**src/rtl/dmem_if.sv**
```systemverilog
// dmem_if: MEM-stage data-memory interface driving a word SRAM with registered controls.
// Stores are posted; loads stall the pipeline until aligned read data is captured.
module dmem_if #(
    parameter int ADDR_W   = 14,
    parameter int READ_LAT = 1
) (
    input  logic              clk,
    input  logic              rst,
    input  logic              mreq,
    input  logic              write,
    input  logic [1:0]        byte_size,
    input  logic [31:0]       addr,
    input  logic [31:0]       wdata,
    output logic [31:0]       rdata,
    output logic              stall_mem,
    output logic              misalign,
    output logic [31:0]       misalign_addr,
    output logic              sram_ce,
    output logic              sram_we,
    output logic [3:0]        sram_be,
    output logic [ADDR_W-1:0] sram_addr,
    output logic [31:0]       sram_wdata,
    input  logic [31:0]       sram_rdata
);
    typedef enum logic [1:0] {IDLE, ISSUE, WAIT, DONE} state_t;
    localparam int CW = $clog2(READ_LAT + 1);
    state_t state_q, state_d;
    logic [CW-1:0] cnt_q;
    logic [1:0] off_q;
    logic half, word, aligned, acc, bad, capture;
    logic [3:0] be_c;
    logic [31:0] wd_c;
    always_comb begin
        half      = byte_size == 2'b01;
        word      = byte_size[1];
        aligned   = word ? addr[1:0] == 2'b00 : half ? ~addr[0] : 1'b1;
        acc       = state_q == IDLE && mreq && aligned;
        bad       = state_q == IDLE && mreq && !aligned;
        capture   = state_q == WAIT && cnt_q == '0;
        be_c      = word ? 4'b1111 : half ? (addr[1] ? 4'b1100 : 4'b0011) : 4'b0001 << addr[1:0];
        wd_c      = word ? wdata : half ? {2{wdata[15:0]}} : {4{wdata[7:0]}};
        state_d   = state_q == IDLE  ? (acc && !write ? ISSUE : IDLE) :
                    state_q == ISSUE ? WAIT :
                    state_q == WAIT  ? (capture ? DONE : WAIT) : IDLE;
        stall_mem = !rst && (state_q == ISSUE || state_q == WAIT || (acc && !write));
    end
    always_ff @(posedge clk) begin
        if (rst) state_q <= IDLE;
        else state_q <= state_d;
    end
    always_ff @(posedge clk) begin
        if (rst) begin
            sram_ce       <= 1'b0;
            sram_we       <= 1'b0;
            sram_be       <= '0;
            sram_addr     <= '0;
            sram_wdata    <= '0;
            rdata         <= '0;
            misalign      <= 1'b0;
            misalign_addr <= '0;
            cnt_q         <= '0;
            off_q         <= '0;
        end else begin
            sram_ce  <= acc;
            sram_we  <= acc && write;
            misalign <= bad;
            if (bad) misalign_addr <= addr;
            if (acc) begin
                sram_be   <= write ? be_c : 4'b1111;
                sram_addr <= addr[ADDR_W+1:2];
                if (write) sram_wdata <= wd_c;
                else off_q <= addr[1:0];
            end
            // counter reaching zero in WAIT marks the data-valid cycle
            if (state_q == ISSUE) cnt_q <= CW'(READ_LAT - 1);
            else if (state_q == WAIT && cnt_q != '0) cnt_q <= cnt_q - CW'(1);
            if (capture) rdata <= sram_rdata >> {off_q, 3'b000};
        end
    end
endmodule

```
**config.mk**
```make
export PLATFORM = ihp-sg13g2
export DESIGN_NAME = dmem_if
export DESIGN_NICKNAME = d
export VERILOG_FILES = /design/src/rtl/dmem_if.sv
export SDC_FILE = /design/constraint.sdc
export NUM_CORES = 1
export LEC_CHECK = 0
export BUFFER_PORTS_ARGS = -buffer_cell sg13g2_buf_4
export CAP_MARGIN = 10
export CORE_ASPECT_RATIO = 0.9
export CORE_UTILIZATION = 42
export DETAILED_ROUTE_END_ITERATION = 8
export GPL_TIMING_DRIVEN = 0
export PLACE_DENSITY_LB_ADDON = 0.05
export SLEW_MARGIN = 20
export SYNTH_ARGS = -nofsm -noshare
export SYNTH_HDL_FRONTEND = slang
export SYNTH_SLANG_ARGS = --single-unit
```
**constraint.sdc**
```tcl
create_clock -name clk -period 1.98 [get_ports clk]
set_input_delay 0.396 -clock clk [delete_from_list [all_inputs] [get_ports clk]]
set_output_delay 0.396 -clock clk [all_outputs]
set_load 0.01 [all_outputs]
```
# Word-level counts from Yosys, hierarchy flattened

Cells that the tools add are included.
Widths: inputs -> output; s select.

Bitwise gates (word level): 3
Eq/ne operators: 3
Shifts and indexed selects: 2
Muxes and demuxes: 13
Reductions and logical operators: 18
$add $sub $neg: 1

Operator list:

| operator            | count |
|---|---|
| $mux 32             | 2 |
| $shr 32x5->32       | 1 |
| $mux 4              | 4 |
| $logic_and 1x1->1   | 8 |
| $mux 2              | 3 |
| $eq 2x1->1 const B  | 2 |
| $logic_not 2->1     | 2 |
| $mux 1              | 4 |
| $reduce_and 2->1    | 2 |
| $shl 1x2->4 const A | 1 |
| $logic_not 1->1     | 3 |
| $not 1->1           | 3 |
| $eq 2x2->1 const B  | 1 |
| $logic_or 1x1->1    | 2 |
| $reduce_or 2->1     | 1 |
| $sub 1x1->1 const B | 1 |

Input bits: 102
Output and inout bits: 118
Register bits after elaboration: 122
Word-level logic and storage cells: 51

# Depth between registers and ports, before layout

Gate-level depths: netlist of run 1.

Depth in word-level cells: 7
Depth in mapped cells: 7
Gate-level depth less buffers: 4

# Worst setup path after synthesis of run 1

No wires, ideal clock.

Kind: input-to-output
From: input byte_size[1]
To: output stall_mem
Data arrival time: 0.937 ns
Slack: 0.647 ns
Data required time: 1.584 ns
Buffers on the path: 2
Stages on the path: 6
Cell sequence: buf_4 nand2_1 nand4_1 buf_4 nor2_1 a21o_1

Longest elaborated chain between the ends: 7

Ends and longest elaborated chain:

| element               | line | text |
|---|---|---|
| start, declared       | 11   | `input logic [1:0] byte_size,` |
| $eq 2x1->1            | 34   | `half = byte_size == 2'b01;` |
| $mux 1                | 36   | `aligned = word ? addr[1:0] == 2'b00 : half ? ~addr[0] : 1'b1;` |
| $mux 1 (*)            | 36   |  |
| $logic_and 1x1->1 (*) | 37   | `acc = state_q == IDLE && mreq && aligned;` |
| $logic_and 1x1->1 (*) | 45   | `stall_mem = !rst && (state_q == ISSUE \|\| state_q == WAIT \|\| (acc && !write));` |
| $logic_or 1x1->1 (*)  | 45   |  |
| $logic_and 1x1->1 (*) | 45   |  |
| end, declared         | 15   | `output logic stall_mem,` |

Every way passes the cells marked *; elsewhere a longest branch is shown, timed or not.

# Worst setup path in the final report of run 1

From: input write
To: output stall_mem

Longest elaborated chain between the ends: 4

Ends and longest elaborated chain:

| element           | line | text |
|---|---|---|
| start, declared   | 10   | `input logic write,` |
| $logic_not 1->1   | 45   |  |
| $logic_and 1x1->1 | 45   |  |
| $logic_or 1x1->1  | 45   |  |
| $logic_and 1x1->1 | 45   |  |

Every way passes these cells.

==> impl_metrics.py, run 1 <==
metrics = {
    "setup_path": {
        "slowest_delay_ns": 0.18,
        "cp-end-kind": "primary output",
        "startpoint_type": "input pin",
        "critPathMostFrequentCell": "buf_2",
        "arrival_ns": 1.46,
        "crit_family": "buffers and inverters",
        "worstSetupPathType": "input pin to primary output",
        "crit_required_ns": 1.58,
        "path_cells": "buf_4, buf_1, inv_1, buf_1, buf_2, buf_2, buf_2, a21o_1, buf_4",
        "crit_path_top_delay_cell": "buf_1",
        "critical_path_buf_inv_count": 8,
        "cp_max_fo": 8,
    },
    "grt": {
        "grt_pass1_wl_um": 47000,
        "antenna_found_initial": 0,
        "grt_use_total_pct": 10.7,
        "grt_max_degree": 17,
        "overflow": 0,
        "grt_pass1_vias": 6348,
    },
    "run": {
        "drv_cap": 0,
    },
    "clock_tree": {
        "post-cts-setup-buffers": 0,
        "clock-sinks": 122,
        "root_buffer": "buf_8",
        "clkLatencyLatePin_ns": 0.37,
        "cts_buffers": 49,
        "htreeDepth": 5,
        "cts_tree": "done",
        "postCtsHoldBufs": 0,
        "cts.clk_slew.worst_paths_ns": 0.02,
        "clock_path_buffers": 3,
    },
    "drt": {
        "ant_nets": 0,
        "drcViolationCount": 0,
        "vias": 5819,
        "via_per_inst": 5.33,
        "drt_wl_total_um": 31700,
        "wl_per_cell_um": 29.1,
        "dr.pass1.iters": 4,
        "routed-wl-metal3_um": 14700,
        "drt_iter0_drc": 289,
        "routed-wl-metal4_um": 673,
        "wl_metal2_um": 16400,
    },
    "synth": {
        "synthFlopType": "dfrbpq_1",
        "ys_warn_count": 1,
        "ys_ff_latch": 122,
        "ys_types": 29,
        "syn_area_per_cell_um2": 17.6,
        "syn-cell-area_mm2": 0.0114,
        "synthCells": 646,
        "ys_seq_area_share_pct": 52.5,
    },
    "floorplan": {
        "die_area_mm2": 0.0399,
        "die_w_um": 209,
        "core_mm2": 0.0262,
        "die_y_um": 191,
        "start_util_pct": 43.5,
        "io_pins": 220,
        "rows": 40,
        "nWellTaps": 0,
    },
    "power": {
        "power_frac_comb_pct": 10.5,
        "switchingPower_mw": 1.41,
        "finalPower_mw": 7.73,
        "pwr-share-seq_pct": 46.1,
        "p_sw_share_pct": 18.3,
        "ir_worst_vdd_mv": 17.7,
        "leakage_nw": 695,
        "clock_power_share_pct": 43.5,
        "internal_power_mw": 6.32,
        "power_density_mw_per_mm2": 446,
    },
    "finish": {
        "antenna_cells": 0,
        "nFillCells": 1328,
        "area_delta_synth_final_pct": 52.2,
        "fin_area_mm2": 0.0173,
        "final_common_cell": "buf_4",
        "layout_common_cells": "buf_4, dfrbpq_1, tiehi",
        "drive_gt1_share_pct": 33.5,
        "final_core_util_pct": 66.2,
        "layout.nets": 1190,
    },
    "sta": {
        "grt_setup_unrepaired": "no",
        "relSlewSlack_pct": 81.9,
        "setup_viol": 0,
        "drv_fanout": 1,
        "clock.fmax_mhz": 539,
        "slew_viol_final": 0,
        "skew_ns": 0.00531,
        "period_share_pct": 93.8,
        "worst_pin_slew_ns": 0.454,
        "finalHoldViolations": 0,
        "min_period_ns": 1.86,
    },
    "hold_path": {
        "hp-class": "input pin to flop",
    },
    "placed_design": {
        "numPortBuffers": 216,
        "place_area_mm2": 0.0158,
        "dpl.hpwl_um": 25700,
        "place.gp.congestion": 0.533,
    },
    "run_status": {
        "violations": "max-fanout violations",
        "status": "finished with violations",
    },
}
## path summary, 6_finish.rpt
path | from | end | slack [ns] | cells past startpoint
hold reg to reg | sram_wdata[14] | sram_wdata[14] | 0.29 | 2
hold / removal | addr[29] | misalign_addr[29] | 0.19 | 3
setup reg to reg | state_q[1] | misalign_addr[15] | 0.52 | 6
setup / recovery | write | stall_mem | 0.12 | 9
## cells by family after synthesis
group	Yosys count	synth area share (%)
buffers and inverters	64	6.15
flip-flops	122	52.5
XOR/XNOR	1	0.127
AO/OA/AOI/OAI	137	12.8
other	1	0.0637
AND/OR/NAND/NOR	273	20.7
multiplexers	48	7.65
## worst reg2reg max path: stages (launching register included)
cell and delay, ns:
dfrbpq_1 0.19, nand2b_2 0.12, nor4_2 0.40, buf_8 0.18
buf_1 0.25, nand2_2 0.11, a21oi_2 0.07
## Yosys cell counts (3+ instances only)
| master | count | area [µm²] |
|---|---|---|
| dfrbpq_1 | 122 | 5980 |
| nand2_1 | 95 | 689 |
| a21oi_1 | 75 | 680 |
| nand3_1 | 50 | 454 |
| mux2_1 | 48 | 871 |
| nor3_1 | 46 | 417 |
| a21oi_2 | 31 | 450 |
| buf_1 | 30 | 218 |
| nand2_2 | 30 | 327 |
| o21ai_1 | 22 | 200 |
| nor2_1 | 21 | 152 |
| buf_2 | 12 | 109 |
| buf_8 | 10 | 236 |
| nand2b_1 | 10 | 90.7 |
| a221oi_1 | 8 | 116 |
| buf_4 | 8 | 116 |
| or2_1 | 8 | 72.6 |
| inv_1 | 4 | 21.8 |
| nor2_2 | 4 | 43.5 |
| nor2b_1 | 3 | 27.2 |
## state kept, by name, summed over array words and instances (netlist names)
name	flops
cnt_q	1
misalign	1
misalign_addr	32
off_q	2
rdata	32
sram_addr	14
sram_be	4
sram_ce	1
sram_wdata	32
sram_we	1
state_q	2
## what timing repair did
item                                    CTS  global route
endpoints found under the setup margin    1             1
gates cloned                              0             0
gates resized for setup                   1             3
## power by group through the flow
stage               Sequential, mW  Clock, mW  Combinational (mW)
floorplan                     3.60          0               0.360
global placement              3.58          0               0.763
detailed placement            3.58          0               0.804
CTS                           3.56       3.39               0.809
global route                  3.57       3.53               0.881
finish                        3.56       3.36               0.808
## per-layer routing
layer   track usage (%)  vias up  share of wire, %
Metal5                0        -                 0
Metal1                -     3108                 -
Metal2             25.2     2621                52
Metal3             18.1       90                46
Metal4                0        0               2.1
## through the flow
| stage | hold slack, ns | TNS (ns) | setup slack (ns) | std cells |
|---|---|---|---|---|
| after floorplan | 0.281 | 0 | 0.647 | 767 |
| after global placement | 0.282 | 0 | 0.386 | 983 |
| after detailed placement | 0.289 | -0.0134 | -0.0134 | 1037 |
| after CTS | 0.169 | 0 | 0.0103 | 1092 |
| after global routing | 0.162 | 0 | 0.0265 | 1092 |
| final | 0.192 | 0 | 0.124 | 1092 |
## area by class of cell
| class | count | area [µm²] | area share (%) |
|---|---|---|---|
| plain buffers | 60 | 679 | 3.91 |
| clock buffers | 49 | 1500 | 8.68 |
| clock inverters | 6 | 32.7 | 0.188 |
| inverters | 4 | 21.8 | 0.126 |
| multi-input cells | 459 | 4700 | 27.1 |
| flip-flops and latches | 122 | 5980 | 34.5 |
| tie cells | 122 | 885 | 5.11 |
| repair buffers | 270 | 3530 | 20.4 |
Note: power is estimated with default switching activity, not from simulation.
==> inputs of run 2 (changes only) <==
Settings changed: PLACE_DENSITY from default to 0.74, PLACE_DENSITY_LB_ADDON 0.05 to default.
==> impl_metrics.py, run 2 (synthesized netlist as in run 1, its figures left out) <==
metrics = {
    "run_status": {
        "status": "finished with violations",
        "violations": "max-fanout violations",
    },
    "sta": {
        "clock.fmax_mhz": 529,
        "whs_ns": 0.193,
        "relSlewSlack_pct": 83.1,
        "slew_viol_final": 0,
        "min_period_ns": 1.89,
        "setup_viol": 0,
        "worst_pin_slew_ns": 0.424,
        "grt_setup_unrepaired": "no",
        "drv_fanout": 1,
        "skew_ns": 0.00622,
        "period_share_pct": 95.4,
        "finalHoldViolations": 0,
    },
    "clock_tree": {
        "clock-sinks": 122,
        "post-cts-setup-buffers": 0,
        "cts_buffers": 49,
        "cts_tree": "done",
        "root_buffer": "buf_8",
        "clock_path_buffers": 3,
        "postCtsHoldBufs": 0,
        "clkLatencyLatePin_ns": 0.37,
        "htreeDepth": 5,
        "cts.clk_slew.worst_paths_ns": 0.02,
    },
    "floorplan": {
        "nWellTaps": 0,
        "core_mm2": 0.0262,
        "die_y_um": 191,
        "rows": 40,
        "io_pins": 220,
        "start_util_pct": 43.5,
        "die_area_mm2": 0.0399,
        "die_w_um": 209,
    },
    "finish": {
        "layout.nets": 1190,
        "area_delta_synth_final_pct": 52.3,
        "largestRegisters": "misalign_addr: 32 flops, rdata: 32 flops, sram_wdata: 32 flops",
        "nFillCells": 1304,
        "layout_common_cells": "buf_4, dfrbpq_1, tiehi",
        "drive_gt1_share_pct": 33.5,
        "final_common_cell": "buf_4",
        "antenna_cells": 0,
        "final_core_util_pct": 66.2,
        "fin_area_mm2": 0.0173,
    },
    "placed_design": {
        "place.gp.congestion": 0.529,
        "dpl.hpwl_um": 25700,
        "place_area_mm2": 0.0158,
        "numPortBuffers": 216,
    },
    "power": {
        "leakage_nw": 697,
        "finalPower_mw": 7.73,
        "power_density_mw_per_mm2": 446,
        "ir_worst_vdd_mv": 6.45,
    },
    "grt": {
        "grt_pass1_wl_um": 46600,
        "grt_max_degree": 17,
        "grt_use_total_pct": 10.5,
        "grt_pass1_vias": 6363,
        "antenna_found_initial": 0,
        "overflow": 0,
    },
    "setup_path": {
        "cp-end-kind": "primary output",
        "arrival_ns": 1.49,
        "cp_max_fo": 8,
        "crit_required_ns": 1.58,
        "rr_startpoint": "off_q[0]",
        "worstSetupPathType": "input pin to primary output",
        "startpoint_type": "input pin",
        "worstSetupStartpoint": "byte_size[1]",
    },
    "run": {
        "drv_cap": 0,
    },
    "drt": {
        "ant_nets": 0,
        "drcViolationCount": 0,
        "drt_wl_total_um": 31300,
        "vias": 5908,
        "via_per_inst": 5.41,
        "drt_iter0_drc": 242,
        "dr.pass1.iters": 4,
        "wl_per_cell_um": 28.6,
    },
    "hold_path": {
        "hp-class": "input pin to flop",
        "hold_start": "addr[27]",
    },
}
## run 2: cell count changes in the layout (fill, tap and decap cells not counted)
cell    change
nor2_2      +1
buf_1       +1
nor2_1      -1
buf_2       -1
## run 2: metal layers
layer   vias up  wire length (µm)  part of all wire [%]  GRT usage [%]
Metal5        -                 0                     0              0
Metal4        0               446                   1.4              0
Metal3       80             14700                    47           17.6
Metal2     2728             16100                    52           25.1
Metal1     3100                 -                     -              -
## run 2: final cells by class
class	count	area, µm²	area share [%]
inverters	4	21.8	0.126
repair buffers	270	3530	20.4
plain buffers	60	679	3.91
multi-input cells	459	4710	27.2
tie cells	122	885	5.11
clock inverters	6	32.7	0.188
clock buffers	49	1500	8.67
flip-flops and latches	122	5980	34.5
## run 2: per-stage QoR
stage          TNS, ns  worst slack (ns)  instances
2_1_floorplan        0             0.647        767
3_3_place_gp         0             0.377        983
3_5_place_dp   -0.0302           -0.0302       1037
4_1_cts              0            0.0464       1092
5_1_grt              0           0.00537       1092
6_report             0            0.0904       1092
## run 2: what timing repair did
| action | CTS | global route |
|---|---|---|
| resized for setup | 2 | 2 |
| setup endpoints to repair | 1 | 1 |
| pin swaps | 0 | 0 |
| cloned | 0 | 0 |
| hold endpoints to repair | 0 | 0 |
## run 2: final timing paths
check	end	slack, ns	depth (start not counted)
max reg2reg	rdata[5]	0.54	9
min reg2reg	sram_wdata[18]	0.29	2
min	misalign_addr[27]	0.19	3
max	stall_mem	0.09	10
## run 2: critical path, cell delays in order
cell and delay, ns:
buf_4 0.07, buf_4 0.08, buf_2 0.14, nand2_1 0.08, nand4_1 0.13, buf_4 0.11
buf_1 0.17, nor2_2 0.09, a21o_1 0.12, buf_4 0.10
## run 2: where the power goes
part           switching (mW)  internal, mW
clock                   0.961          2.40
combinational           0.402         0.405
sequential             0.0468          3.51
total                    1.41          6.32
